File: config.mk
export PLATFORM = asap7
export DESIGN_NAME = alu_shift_seq
export DESIGN_NICKNAME = d
export VERILOG_FILES = /design/src/rtl/alu_shift_seq.sv
export SDC_FILE = /design/constraint.sdc
export NUM_CORES = 1
export LEC_CHECK = 0
export ABC_AREA = 1
export BUFFER_PORTS_ARGS = -buffer_cell BUFx4_ASAP7_75t_R
export CORE_UTILIZATION = 50
export CORNER = WC
export CTS_CLUSTER_DIAMETER = 30
export DETAILED_ROUTE_END_ITERATION = 8
export GPL_TIMING_DRIVEN = 0
export PLACE_DENSITY = 0.8
export SYNTH_ARGS = -nofsm -noshare
export SYNTH_HDL_FRONTEND = slang
export SYNTH_SLANG_ARGS = --single-unit
File: constraint.sdc
# times in ps, capacitances in fF
create_clock -name clk -period 690 [get_ports clk]
set_input_delay 172.5 -clock clk [delete_from_list [all_inputs] [get_ports clk]]
set_output_delay 172.5 -clock clk [all_outputs]
set_load 2 [all_outputs]
File: src/rtl/alu_shift_seq.sv
// Variable-distance shift sequencer: splits a 0..31 bit shift into 16/4/1 bit ALU ops,
// one per clock, and returns the final value and ALU flags through a start/busy/done handshake.
module alu_shift_seq #(
  parameter int         WIDTH   = 32,
  parameter logic [3:0] OP_ADD  = 4'd0,
  parameter logic [3:0] OP_SHL  = 4'd8,
  parameter logic [3:0] OP_SHR  = 4'd9,
  parameter logic [3:0] OP_SL4  = 4'd12,
  parameter logic [3:0] OP_SL16 = 4'd13,
  parameter logic [3:0] OP_SR4  = 4'd14,
  parameter logic [3:0] OP_SR16 = 4'd15
) (
  input  logic             clk,
  input  logic             rst,
  input  logic             start,
  input  logic             dir,
  input  logic [4:0]       amount,
  input  logic [WIDTH-1:0] value,
  output logic             busy,
  output logic             done,
  output logic [WIDTH-1:0] result,
  output logic             c_out,
  output logic             z_out,
  output logic             n_out,
  output logic [WIDTH-1:0] alu_a,
  output logic [WIDTH-1:0] alu_b,
  output logic [3:0]       alu_op,
  output logic             alu_cin,
  input  logic [WIDTH-1:0] alu_result,
  input  logic             alu_z,
  input  logic             alu_c,
  input  logic             alu_n
);

  localparam logic [0:0] IDLE = 1'b0;
  localparam logic [0:0] RUN  = 1'b1;

  logic [0:0]       state_q, state_d;
  logic [WIDTH-1:0] val_q, val_d;
  logic [4:0]       rem_q, rem_d;
  logic             dir_q, dir_d;
  logic             busy_q, busy_d;
  logic             done_q, done_d;
  logic [WIDTH-1:0] result_q, result_d;
  logic             c_q, c_d;
  logic             z_q, z_d;
  logic             n_q, n_d;
  logic [4:0]       step;

  // Largest fixed-distance op that still fits the remaining distance.
  always_comb begin
    alu_op = OP_ADD;
    step   = 5'd0;
    if (state_q == RUN) begin
      if (rem_q >= 5'd16) begin
        alu_op = dir_q ? OP_SR16 : OP_SL16;
        step   = 5'd16;
      end else if (rem_q >= 5'd4) begin
        alu_op = dir_q ? OP_SR4 : OP_SL4;
        step   = 5'd4;
      end else if (rem_q >= 5'd1) begin
        alu_op = dir_q ? OP_SHR : OP_SHL;
        step   = 5'd1;
      end
    end
  end

  assign alu_a   = val_q;
  assign alu_b   = '0;
  assign alu_cin = 1'b0;

  always_comb begin
    state_d  = state_q;
    val_d    = val_q;
    rem_d    = rem_q;
    dir_d    = dir_q;
    busy_d   = busy_q;
    done_d   = 1'b0;
    result_d = result_q;
    c_d      = c_q;
    z_d      = z_q;
    n_d      = n_q;
    case (state_q)
      IDLE: begin
        if (start) begin
          val_d   = value;
          rem_d   = amount;
          dir_d   = dir;
          busy_d  = 1'b1;
          state_d = RUN;
        end
      end
      default: begin
        val_d = alu_result;
        rem_d = rem_q - step;
        // rem_q == step also covers the zero-distance ADD (rem 0, step 0).
        if (rem_q == step) begin
          result_d = alu_result;
          c_d      = alu_c;
          z_d      = alu_z;
          n_d      = alu_n;
          done_d   = 1'b1;
          busy_d   = 1'b0;
          state_d  = IDLE;
        end
      end
    endcase
  end

  always_ff @(posedge clk or posedge rst) begin
    if (rst) begin
      state_q  <= IDLE;
      val_q    <= '0;
      rem_q    <= '0;
      dir_q    <= 1'b0;
      busy_q   <= 1'b0;
      done_q   <= 1'b0;
      result_q <= '0;
      c_q      <= 1'b0;
      z_q      <= 1'b0;
      n_q      <= 1'b0;
    end else begin
      state_q  <= state_d;
      val_q    <= val_d;
      rem_q    <= rem_d;
      dir_q    <= dir_d;
      busy_q   <= busy_d;
      done_q   <= done_d;
      result_q <= result_d;
      c_q      <= c_d;
      z_q      <= z_d;
      n_q      <= n_d;
    end
  end

  assign busy   = busy_q;
  assign done   = done_q;
  assign result = result_q;
  assign c_out  = c_q;
  assign z_out  = z_q;
  assign n_out  = n_q;

endmodule
==> impl_metrics.prom, run 1 <==
# TYPE chip_impl_metric gauge
chip_impl_info{name="run_status",value="complete, no violations"} 1
chip_impl_metric{name="timing.critical_path.arrival",unit="ps"} 429
chip_impl_metric{name="die_w",unit="µm"} 13.3
chip_impl_metric{name="inserted_clock_buffers",unit=""} 9
chip_impl_metric{name="worst_pin_slew",unit="ps"} 125
chip_impl_metric{name="post_cts.repair.setup_buffers",unit=""} 0
chip_impl_metric{name="yosys.area_share.adder",unit="%"} 0
chip_impl_info{name="rsz_0062_raised_after_global_routing",value="no"} 1
chip_impl_info{name="cell_type_group_with_the_largest_total_delay_on_the_critical_path",value="flip-flops"} 1
chip_impl_metric{name="estimated_wirelength_of_the_detail_placed_design",unit="µm"} 1170
chip_impl_metric{name="postLayoutSetupSlackWorst",unit="ps"} 88.8
chip_impl_metric{name="peak_supply_drop",unit="mV"} 4.59
chip_impl_metric{name="synthesis.yosys.warnings",unit=""} 1
chip_impl_metric{name="cts.reportedPaths.clkPinSlew",unit="ps"} 36
chip_impl_metric{name="core_util_final",unit="%"} 71.3
chip_impl_metric{name="clock_sink_count",unit=""} 76
chip_impl_metric{name="critPathMaxStageDelay",unit="ps"} 129
chip_impl_info{name="clock-root-buffer",value="BUFx4_ASAP7_75t_R"} 1
chip_impl_metric{name="timing.clock.skew",unit="ps"} 6.54
chip_impl_metric{name="start_util",unit="%"} 51.5
chip_impl_metric{name="ff2ff_path_depth",unit=""} 6
chip_impl_metric{name="seq_area_frac_synth",unit="%"} 45.0
chip_impl_info{name="reg2reg_to",value="result[14]"} 1
chip_impl_metric{name="drt_wl_total",unit="µm"} 1460
chip_impl_metric{name="timing.final.hold_violations",unit=""} 0
chip_impl_metric{name="sum_neg_setup_slack",unit="ps"} 0
chip_impl_metric{name="cts_max_level",unit=""} 3
chip_impl_metric{name="numPortBuffers",unit=""} 148
chip_impl_metric{name="detail-route-antenna-nets",unit=""} 0
chip_impl_metric{name="yosys_register_bits",unit=""} 76
chip_impl_metric{name="cts.path.max_buffers",unit=""} 2
chip_impl_info{name="worstSetupStartpointType",value="flip-flop"} 1
chip_impl_metric{name="timing.critical_path.fanout_max",unit=""} 5
chip_impl_metric{name="holdBufCountCts",unit=""} 0
chip_impl_metric{name="synth-compound-area-share",unit="%"} 19.4
chip_impl_metric{name="track_usage",unit="%"} 10.2
chip_impl_metric{name="reg2reg_slack",unit="ps"} 240
chip_impl_info{name="worst_hold_path_type",value="reg -> reg"} 1
chip_impl_metric{name="area_growth",unit="%"} 38.7
chip_impl_metric{name="route.detailed.wl_per_inst",unit="µm"} 1.88
chip_impl_info{name="synthDominantAreaCellType",value="DFFASRHQNx1_ASAP7_75t_R"} 1
chip_impl_metric{name="pre_cts_slack",unit="ps"} 195
chip_impl_metric{name="ioPinCount",unit=""} 182
chip_impl_metric{name="synth_area_per_cell",unit="µm²"} 0.152
chip_impl_metric{name="die_area",unit="µm²"} 177
chip_impl_metric{name="globalRouteOverflowTotal",unit=""} 0
chip_impl_metric{name="max_clock_freq",unit="GHz"} 1.66
chip_impl_metric{name="syn_area",unit="µm²"} 64.0
chip_impl_metric{name="floorplan.die.height",unit="µm"} 13.3
chip_impl_metric{name="grt_start_max_net_pins",unit=""} 39
chip_impl_info{name="timing.hold.worst_endpoint",value="busy"} 1
chip_impl_metric{name="post_synth_and_or_nand_nor_area_fraction",unit="%"} 20.9
chip_impl_metric{name="critical_path_buf_inv_count",unit=""} 2
chip_impl_metric{name="clk-insertion-delay-late",unit="ps"} 92
chip_impl_metric{name="drt-pass1-iter-count",unit=""} 3
chip_impl_metric{name="max_cap_viol_count",unit=""} 0
chip_impl_info{name="cp_slowest_cell",value="DFFASRHQNx1_ASAP7_75t_R"} 1
chip_impl_metric{name="fin_crit",unit="ps"} 601
chip_impl_metric{name="synth-xor-area-share",unit="%"} 0
chip_impl_metric{name="grt_pass1_wl",unit="µm"} 2290
chip_impl_metric{name="post-route-drc-count",unit=""} 0
chip_impl_info{name="synthFlopType",value="DFFASRHQNx1_ASAP7_75t_R"} 1
chip_impl_metric{name="drive_above_1_share",unit="%"} 39.2
chip_impl_metric{name="cellPowerDensity",unit="nW/µm²"} 8510
chip_impl_metric{name="maxSlewHeadroom",unit="%"} 60.8
chip_impl_info{name="timing.rr.start",value="rem_q[3]"} 1
chip_impl_metric{name="nNetsFinal",unit=""} 766
chip_impl_metric{name="drv_slew",unit=""} 0
chip_impl_info{name="critical_path.endpoint_type",value="output pin"} 1
chip_impl_metric{name="number_of_global_route_vias_before_repair",unit=""} 4645
chip_impl_metric{name="critPathRequiredTime",unit="ps"} 518
chip_impl_metric{name="yosysTopAreaCellShare",unit="%"} 45.0
chip_impl_metric{name="initialDrtViolationCount",unit=""} 95
chip_impl_metric{name="ctsResizeCount",unit=""} 0
chip_impl_info{name="worst_hold_start",value="busy"} 1
chip_impl_metric{name="asyncSetResetFlopFracSynth",unit="%"} 100
chip_impl_metric{name="gpl.final_weighted_congestion",unit=""} 0.557
chip_impl_metric{name="routed-via-count",unit=""} 4759
chip_impl_info{name="clock_tree_from_tritoncts",value="done"} 1
chip_impl_info{name="ys_top_cells_by_area",value="DFFASRHQNx1_ASAP7_75t_R 45%, NAND3x1_ASAP7_75t_R 8.8%, NAND2x2_ASAP7_75t_R 6.8%, AO22x1_ASAP7_75t_R 6.8%, OAI21x1_ASAP7_75t_R 6.7%"} 1
chip_impl_info{name="timing.critical_path.from",value="rem_q[3]"} 1
chip_impl_info{name="synth_comb_area_leader",value="simple AND/OR/NAND/NOR gates"} 1
chip_impl_metric{name="post_synth_inst_count",unit=""} 422
chip_impl_metric{name="vias_per_cell",unit=""} 6.13
chip_impl_info{name="crit_type",value="reg -> out"} 1
chip_impl_metric{name="min_period_over_period",unit="%"} 87.1
chip_impl_metric{name="floorplan.rows",unit=""} 41
chip_impl_metric{name="power.leakage",unit="µW"} 0.874
chip_impl_info{name="critical_path_cell_by_cell",value="NAND3x2, NOR2x1, AO32x1, BUFx2, BUFx4"} 1
chip_impl_metric{name="library_cells_used_by_synthesis",unit=""} 30
chip_impl_metric{name="core_area",unit="µm²"} 124
chip_impl_metric{name="antenna_cells",unit=""} 0
chip_impl_metric{name="setup_viol",unit=""} 0
chip_impl_metric{name="hold_path_depth",unit=""} 1
worst max-delay path by stage:
stage	endpoint	slack (ps)	cells past startpoint
after floorplan	alu_a[0]	168	1
after global placement	alu_a[0]	23	2
after detailed placement	alu_op[0]	195	5
after CTS	alu_op[0]	86	5
after global routing	alu_op[0]	70	5
final	alu_op[0]	89	5
cells in the mapped netlist, types with 4 or more instances:
master,count
AO21x1_ASAP7_75t_R,36
NOR2x1_ASAP7_75t_R,5
DFFASRHQNx1_ASAP7_75t_R,76
NAND2x2_ASAP7_75t_R,30
BUFx2_ASAP7_75t_R,45
OAI21x1_ASAP7_75t_R,37
NAND2x1_ASAP7_75t_R,9
AND2x2_ASAP7_75t_R,4
NAND3x1_ASAP7_75t_R,35
AO22x1_ASAP7_75t_R,33
INVx1_ASAP7_75t_R,76
BUFx12f_ASAP7_75t_R,5
cell type report:
class	count	area (µm²)
buffer	59	5.64
clock buffer	13	1.71
clock inverter	2	0.160
fill	667	35.6
inverter	80	3.72
multi-input combinational	205	25.8
sequential	76	28.8
tap	82	2.39
tie	109	4.77
timing repair buffer	150	15.7
cells in the final DEF, fill, tap and decap left out, types with 9 or more instances in the layout:
cell type	Yosys	routed
BUFx4_ASAP7_75t_R	0	157
NAND3x1_ASAP7_75t_R	35	35
NAND2x2_ASAP7_75t_R	30	30
NAND2x1_ASAP7_75t_R	9	9
AO22x1_ASAP7_75t_R	33	33
OAI21x1_ASAP7_75t_R	37	37
AO21x1_ASAP7_75t_R	36	36
INVx1_ASAP7_75t_R	76	75
TIELOx1_ASAP7_75t_R	1	33
TIEHIx1_ASAP7_75t_R	1	76
DFFASRHQNx1_ASAP7_75t_R	76	76
BUFx2_ASAP7_75t_R	45	45
metal layers:
layer	track usage (%)	wire length, µm	vias up
M1	-	-	1744
M2	21.0	495	2538
M3	20.9	720	341
M4	3.02	132	136
M5	5.47	110	0
M6	0	0	0
M7	0	0	-
where the power goes:
group | switching (µW) | total (µW) | leakage, µW | internal [µW]
clock network | 34.6 | 72.1 | 0.0334 | 37.4
registers | 17.0 | 190 | 0.179 | 173
logic | 269 | 492 | 0.662 | 222
total | 321 | 755 | 0.874 | 433
flip-flops by register name, summed over array words and instances (netlist names):
name / cells
alu_a: 32
z_out: 1
c_out: 1
dir_q: 1
rem_q: 5
busy: 1
done: 1
n_out: 1
state_q: 1
result: 32
cell families after synthesis:
family                 after synthesis
flip-flops                          76
AO/OA/AOI/OAI                      111
buffers and inverters              139
other                                2
AND/OR/NAND/NOR                     94
per-stage QoR:
step | cell area [µm²] | cells | power, µW | hold WS [ps]
floorplan | 68.7 | 529 | 555 | 80.0
global placement | 86.2 | 759 | 681 | 83.6
detailed placement | 86.8 | 761 | 687 | 85.8
CTS | 88.7 | 776 | 758 | 85.5
global route | 88.7 | 776 | 782 | 83.3
finish | 88.7 | 776 | 755 | 85.9
No activity file was read; power rests on OpenSTA's default activity.
==> inputs of run 2 (changes only) <==
Settings changed: PLACE_DENSITY 0.8 to 0.79.
==> impl_metrics.prom, run 2 (synthesized netlist as in run 1, its figures left out) <==
# TYPE chip_impl_metric gauge
chip_impl_metric{name="cts.path.max_buffers",unit=""} 2
chip_impl_metric{name="numPortBuffers",unit=""} 148
chip_impl_metric{name="sum_neg_setup_slack",unit="ps"} 0
chip_impl_metric{name="holdBufCountCts",unit=""} 0
chip_impl_metric{name="drive_above_1_share",unit="%"} 39.3
chip_impl_metric{name="grt_pass1_wl",unit="µm"} 2340
chip_impl_info{name="layout.cells.most_common_list",value="157 x BUFx4_ASAP7_75t_R, 76 x DFFASRHQNx1_ASAP7_75t_R, 76 x TIEHIx1_ASAP7_75t_R"} 1
chip_impl_metric{name="nNetsFinal",unit=""} 766
chip_impl_info{name="clock_tree_from_tritoncts",value="done"} 1
chip_impl_metric{name="min_period_over_period",unit="%"} 86.8
chip_impl_metric{name="globalRouteOverflowTotal",unit=""} 0
chip_impl_metric{name="start_util",unit="%"} 51.5
chip_impl_metric{name="vias_per_cell",unit=""} 6.02
chip_impl_metric{name="peak_supply_drop",unit="mV"} 4.72
chip_impl_info{name="crit_type",value="reg -> out"} 1
chip_impl_metric{name="gpl.final_weighted_congestion",unit=""} 0.569
chip_impl_metric{name="detail-route-antenna-nets",unit=""} 0
chip_impl_metric{name="timing.critical_path.arrival",unit="ps"} 427
chip_impl_metric{name="drt_wl_total",unit="µm"} 1470
chip_impl_metric{name="die_w",unit="µm"} 13.3
chip_impl_metric{name="max_clock_freq",unit="GHz"} 1.67
chip_impl_metric{name="antenna_cells",unit=""} 0
chip_impl_info{name="critical_path_cell_by_cell",value="NAND3x2, NOR2x1, AO32x1, BUFx2, BUFx4"} 1
chip_impl_metric{name="initialDrtViolationCount",unit=""} 86
chip_impl_info{name="critical_path.endpoint_type",value="output pin"} 1
chip_impl_metric{name="track_usage",unit="%"} 10.3
chip_impl_metric{name="timing.final.hold_violations",unit=""} 0
chip_impl_metric{name="ctsResizeCount",unit=""} 0
chip_impl_metric{name="fin_crit",unit="ps"} 599
chip_impl_metric{name="clock_sink_count",unit=""} 76
chip_impl_metric{name="fin_worst_hold_slack",unit="ps"} 88.1
chip_impl_metric{name="floorplan.die.height",unit="µm"} 13.3
chip_impl_info{name="run_status",value="complete, no violations"} 1
chip_impl_metric{name="critPathRequiredTime",unit="ps"} 518
chip_impl_metric{name="floorplan.rows",unit=""} 41
chip_impl_metric{name="estimated_wirelength_of_the_detail_placed_design",unit="µm"} 1180
chip_impl_metric{name="drt-pass1-iter-count",unit=""} 4
chip_impl_info{name="worstSetupStartpointType",value="flip-flop"} 1
chip_impl_metric{name="route.detailed.wl_per_inst",unit="µm"} 1.90
chip_impl_metric{name="inserted_clock_buffers",unit=""} 9
chip_impl_metric{name="power.leakage",unit="µW"} 0.869
chip_impl_metric{name="drv_slew",unit=""} 0
chip_impl_metric{name="max_cap_viol_count",unit=""} 0
chip_impl_metric{name="timing.critical_path.fanout_max",unit=""} 5
chip_impl_metric{name="grt_start_max_net_pins",unit=""} 34
chip_impl_metric{name="post-route-drc-count",unit=""} 0
chip_impl_metric{name="ioPinCount",unit=""} 182
chip_impl_metric{name="setup_viol",unit=""} 0
chip_impl_metric{name="timing.clock.skew",unit="ps"} 6.68
chip_impl_metric{name="number_of_filler_instances_in_the_final_layout",unit=""} 635
chip_impl_metric{name="routed-via-count",unit=""} 4674
chip_impl_info{name="rsz_0062_raised_after_global_routing",value="no"} 1
chip_impl_metric{name="die_area",unit="µm²"} 177
chip_impl_info{name="mostFrequentLayoutCell",value="BUFx4_ASAP7_75t_R"} 1
chip_impl_info{name="cp_slowest_cell",value="DFFASRHQNx1_ASAP7_75t_R"} 1
chip_impl_info{name="clock-root-buffer",value="BUFx4_ASAP7_75t_R"} 1
chip_impl_metric{name="core_area",unit="µm²"} 124
chip_impl_metric{name="cellPowerDensity",unit="nW/µm²"} 8470
chip_impl_metric{name="critPathMaxStageDelay",unit="ps"} 130
chip_impl_metric{name="cts_max_level",unit=""} 3
chip_impl_info{name="worst_hold_path_type",value="reg -> reg"} 1
chip_impl_info{name="cell_type_group_with_the_largest_total_delay_on_the_critical_path",value="flip-flops"} 1
chip_impl_metric{name="post_cts.repair.setup_buffers",unit=""} 0
chip_impl_metric{name="worst_pin_slew",unit="ps"} 125
chip_impl_metric{name="critical_path_buf_inv_count",unit=""} 2
chip_impl_metric{name="maxSlewHeadroom",unit="%"} 61.0
chip_impl_metric{name="cts.reportedPaths.clkPinSlew",unit="ps"} 37
chip_impl_metric{name="clk-insertion-delay-late",unit="ps"} 91
chip_impl_metric{name="number_of_global_route_vias_before_repair",unit=""} 4678
chip_impl_metric{name="area_growth",unit="%"} 38.4
==> run 2: cell count changes in the layout (fill, tap and decap cells not counted) <==
| cell | before | now |
|---|---|---|
| BUFx10_ASAP7_75t_R | 3 | 0 |
| BUFx12f_ASAP7_75t_R | 5 | 6 |
| BUFx2_ASAP7_75t_R | 45 | 46 |
| BUFx16f_ASAP7_75t_R | 2 | 1 |
| BUFx8_ASAP7_75t_R | 1 | 3 |
| INVx3_ASAP7_75t_R | 3 | 4 |
==> run 2: cell type report <==
| cell class | instances | area, µm² | share of cell area (%) |
|---|---|---|---|
| timing repair buffer | 150 | 15.7 | 17.7 |
| sequential | 76 | 28.8 | 32.5 |
| tap | 82 | 2.39 | 2.70 |
| buffer | 59 | 5.64 | 6.37 |
| multi-input combinational | 205 | 25.8 | 29.1 |
| clock buffer | 13 | 1.52 | 1.71 |
| clock inverter | 3 | 0.233 | 0.264 |
| tie | 109 | 4.77 | 5.39 |
| inverter | 80 | 3.72 | 4.20 |
==> run 2: worst register-to-register path, stage delays in order (launching register included) <==
cell and delay (ps):
DFFASRHQNx1_ASAP7_75t_R 130, NAND3x2_ASAP7_75t_R 66, NOR3x2_ASAP7_75t_R 44, NOR3x2_ASAP7_75t_R 51, BUFx3_ASAP7_75t_R 75, NAND3x1_ASAP7_75t_R 36, NAND2x2_ASAP7_75t_R 20
==> run 2: per-layer routing <==
metal  GRT usage, %  wire [µm]  vias up
M5             5.01        108        2
M4             3.11        119      123
M1                -          -     1745
M2             21.7        530     2489
M3             20.9        714      315
M6                0          0        0
M7                0          0        -
==> run 2: power by group <==
group | total [µW] | switching, µW | internal [µW]
registers | 190 | 17.1 | 173
logic | 492 | 270 | 222
clock network | 67.5 | 35.1 | 32.4
==> run 2: through the flow <==
| stage | cells | util (%) | total power [µW] | setup WS, ps | instance area (µm²) |
|---|---|---|---|---|---|
| 2_1_floorplan | 529 | - | 555 | 168 | 68.7 |
| 3_3_place_gp | 759 | 69.3 | 681 | 19.3 | 86.2 |
| 3_5_place_dp | 761 | 69.8 | 688 | 196 | 86.8 |
| 4_1_cts | 777 | 71.2 | 754 | 89.0 | 88.5 |
| 5_1_grt | 777 | 71.2 | 779 | 74.8 | 88.5 |
| 6_report | 777 | 71.2 | 750 | 91.0 | 88.5 |
==> run 2: worst paths after layout <==
| check | from | to | slack [ps] | cells after the start |
|---|---|---|---|---|
| worst min-delay path | busy | busy | 88 | 1 |
| worst max-delay path | rem_q[3] | alu_op[0] | 91 | 5 |
| worst min register to register | busy | busy | 88 | 1 |
| max in group asynchronous | rst | rem_q[0] | 445 | 4 |
| worst max register to register | rem_q[3] | result[31] | 239 | 6 |
| min in group asynchronous | rst | z_out | 104 | 2 |
==> inputs of run 3 (changes only) <==
Settings changed: CTS_BUF_LIST from default to BUFx4_ASAP7_75t_R BUFx8_ASAP7_75t_R BUFx16f_ASAP7_75t_R.
==> impl_metrics.prom, run 3 (synthesized netlist as in run 1, its figures left out) <==
# TYPE chip_impl_metric gauge
chip_impl_info{name="run_status",value="complete, no violations"} 1
chip_impl_metric{name="number_of_filler_instances_in_the_final_layout",unit=""} 634
chip_impl_metric{name="maxSlewHeadroom",unit="%"} 61.0
chip_impl_metric{name="globalRouteOverflowTotal",unit=""} 0
chip_impl_metric{name="route.detailed.wl_per_inst",unit="µm"} 1.90
chip_impl_metric{name="gpl.final_weighted_congestion",unit=""} 0.569
chip_impl_metric{name="critPathMaxStageDelay",unit="ps"} 130
chip_impl_metric{name="peak_supply_drop",unit="mV"} 4.72
chip_impl_metric{name="timing.final.hold_violations",unit=""} 0
chip_impl_info{name="worst_hold_path_type",value="reg -> reg"} 1
chip_impl_info{name="clock-root-buffer",value="BUFx4_ASAP7_75t_R"} 1
chip_impl_metric{name="critPathRequiredTime",unit="ps"} 518
chip_impl_metric{name="max_clock_freq",unit="GHz"} 1.67
chip_impl_metric{name="fin_crit",unit="ps"} 599
chip_impl_metric{name="grt_start_max_net_pins",unit=""} 34
chip_impl_metric{name="number_of_global_route_vias_before_repair",unit=""} 4678
chip_impl_metric{name="post-route-drc-count",unit=""} 0
chip_impl_metric{name="ioPinCount",unit=""} 182
chip_impl_info{name="timing.critical_path.from",value="rem_q[3]"} 1
chip_impl_metric{name="die_area",unit="µm²"} 177
chip_impl_metric{name="numPortBuffers",unit=""} 148
chip_impl_info{name="mostFrequentLayoutCell",value="BUFx4_ASAP7_75t_R"} 1
chip_impl_metric{name="holdBufCountCts",unit=""} 0
chip_impl_metric{name="timing.clock.skew",unit="ps"} 6.68
chip_impl_metric{name="die_w",unit="µm"} 13.3
chip_impl_info{name="cp_slowest_cell",value="DFFASRHQNx1_ASAP7_75t_R"} 1
chip_impl_info{name="cell_type_group_with_the_largest_total_delay_on_the_critical_path",value="flip-flops"} 1
chip_impl_info{name="clock_tree_from_tritoncts",value="done"} 1
chip_impl_info{name="critical_path_cell_by_cell",value="NAND3x2, NOR2x1, AO32x1, BUFx2, BUFx4"} 1
chip_impl_metric{name="estimated_wirelength_of_the_detail_placed_design",unit="µm"} 1180
chip_impl_metric{name="drive_above_1_share",unit="%"} 39.3
chip_impl_metric{name="track_usage",unit="%"} 10.3
chip_impl_metric{name="min_period_over_period",unit="%"} 86.8
chip_impl_metric{name="drv_slew",unit=""} 0
chip_impl_info{name="critical_path.endpoint_type",value="output pin"} 1
chip_impl_metric{name="antenna_cells",unit=""} 0
chip_impl_metric{name="area_growth",unit="%"} 38.4
chip_impl_metric{name="power.leakage",unit="µW"} 0.869
chip_impl_metric{name="core_area",unit="µm²"} 124
chip_impl_metric{name="finish.instance_area",unit="µm²"} 88.6
chip_impl_metric{name="vias_per_cell",unit=""} 6.02
chip_impl_metric{name="detail-route-antenna-nets",unit=""} 0
chip_impl_info{name="rsz_0062_raised_after_global_routing",value="no"} 1
chip_impl_metric{name="drt_wl_total",unit="µm"} 1470
chip_impl_metric{name="cellPowerDensity",unit="nW/µm²"} 8480
chip_impl_metric{name="postPlaceCellArea",unit="µm²"} 86.8
chip_impl_metric{name="worst_pin_slew",unit="ps"} 125
chip_impl_info{name="worst_hold_start",value="busy"} 1
chip_impl_metric{name="cts.reportedPaths.clkPinSlew",unit="ps"} 37
chip_impl_metric{name="clk-insertion-delay-late",unit="ps"} 91
chip_impl_info{name="worstSetupStartpointType",value="flip-flop"} 1
chip_impl_info{name="crit_type",value="reg -> out"} 1
chip_impl_metric{name="sum_neg_setup_slack",unit="ps"} 0
chip_impl_metric{name="floorplan.rows",unit=""} 41
chip_impl_metric{name="timing.critical_path.arrival",unit="ps"} 427
chip_impl_metric{name="nNetsFinal",unit=""} 766
chip_impl_metric{name="initialDrtViolationCount",unit=""} 86
chip_impl_metric{name="grt_pass1_wl",unit="µm"} 2340
chip_impl_metric{name="post_cts.repair.setup_buffers",unit=""} 0
chip_impl_metric{name="max_cap_viol_count",unit=""} 0
chip_impl_metric{name="start_util",unit="%"} 51.5
chip_impl_metric{name="cts_max_level",unit=""} 3
chip_impl_metric{name="setup_viol",unit=""} 0
chip_impl_metric{name="inserted_clock_buffers",unit=""} 9
chip_impl_metric{name="core_util_final",unit="%"} 71.2
chip_impl_metric{name="design_power_total",unit="µW"} 751
chip_impl_metric{name="ctsResizeCount",unit=""} 0
chip_impl_metric{name="drt-pass1-iter-count",unit=""} 4
chip_impl_metric{name="critical_path_buf_inv_count",unit=""} 2
chip_impl_info{name="layout.cells.most_common_list",value="158 x BUFx4_ASAP7_75t_R, 76 x DFFASRHQNx1_ASAP7_75t_R, 76 x TIEHIx1_ASAP7_75t_R"} 1
chip_impl_metric{name="cts.path.max_buffers",unit=""} 2
chip_impl_metric{name="timing.critical_path.fanout_max",unit=""} 5
chip_impl_metric{name="routed-via-count",unit=""} 4674
chip_impl_metric{name="clock_sink_count",unit=""} 76
chip_impl_info{name="timing.rr.start",value="rem_q[3]"} 1
chip_impl_metric{name="floorplan.die.height",unit="µm"} 13.3
==> run 3: metal layers <==
| metal | GRT usage, % | vias up | wire length, µm |
|---|---|---|---|
| M1 | - | 1745 | - |
| M7 | 0 | - | 0 |
| M5 | 5.01 | 2 | 108 |
| M6 | 0 | 0 | 0 |
| M2 | 21.7 | 2489 | 530 |
| M4 | 3.11 | 123 | 119 |
| M3 | 20.9 | 315 | 714 |
==> run 3: layout make-up <==
type                    count  area, µm²  area share [%]
well taps                  82       2.39            2.70
clock buffers              13       1.55            1.75
tie cells                 109       4.77            5.38
plain buffers              59       5.64            6.37
clock inverters             3      0.233           0.263
inverters                  80       3.72            4.20
flip-flops and latches     76       28.8            32.5
repair buffers            150       15.7            17.7
multi-input cells         205       25.8            29.1
==> run 3: per-stage QoR <==
step                      std cells  setup WS [ps]  hold slack [ps]
after global placement          759           19.3             85.9
after floorplan                 529            168             80.0
after global routing            777           74.8             91.3
final                           777           91.0             88.1
after CTS                       777           89.0             86.0
after detailed placement        761            196             85.0
==> run 3: worst paths after layout <==
path	end	slack (ps)	cells after the start
hold reg to reg	busy	88	1
min in group asynchronous	z_out	104	2
setup reg to reg	result[31]	239	6
hold / removal	busy	88	1
max in group asynchronous	rem_q[0]	445	4
setup / recovery	alu_op[0]	91	5
==> run 3: where the power goes <==
group          internal, µW  leakage [µW]  switching [µW]
clock                  33.3        0.0299            35.1
combinational           222         0.661             270
sequential              173         0.179            17.1
==> run 3: worst reg2reg max path, stage by stage, from the launching register on <==
cell                     delay (ps)
DFFASRHQNx1_ASAP7_75t_R         130
NAND3x2_ASAP7_75t_R              66
NOR3x2_ASAP7_75t_R               44
NOR3x2_ASAP7_75t_R               51
BUFx3_ASAP7_75t_R                75
NAND3x1_ASAP7_75t_R              36
NAND2x2_ASAP7_75t_R              20
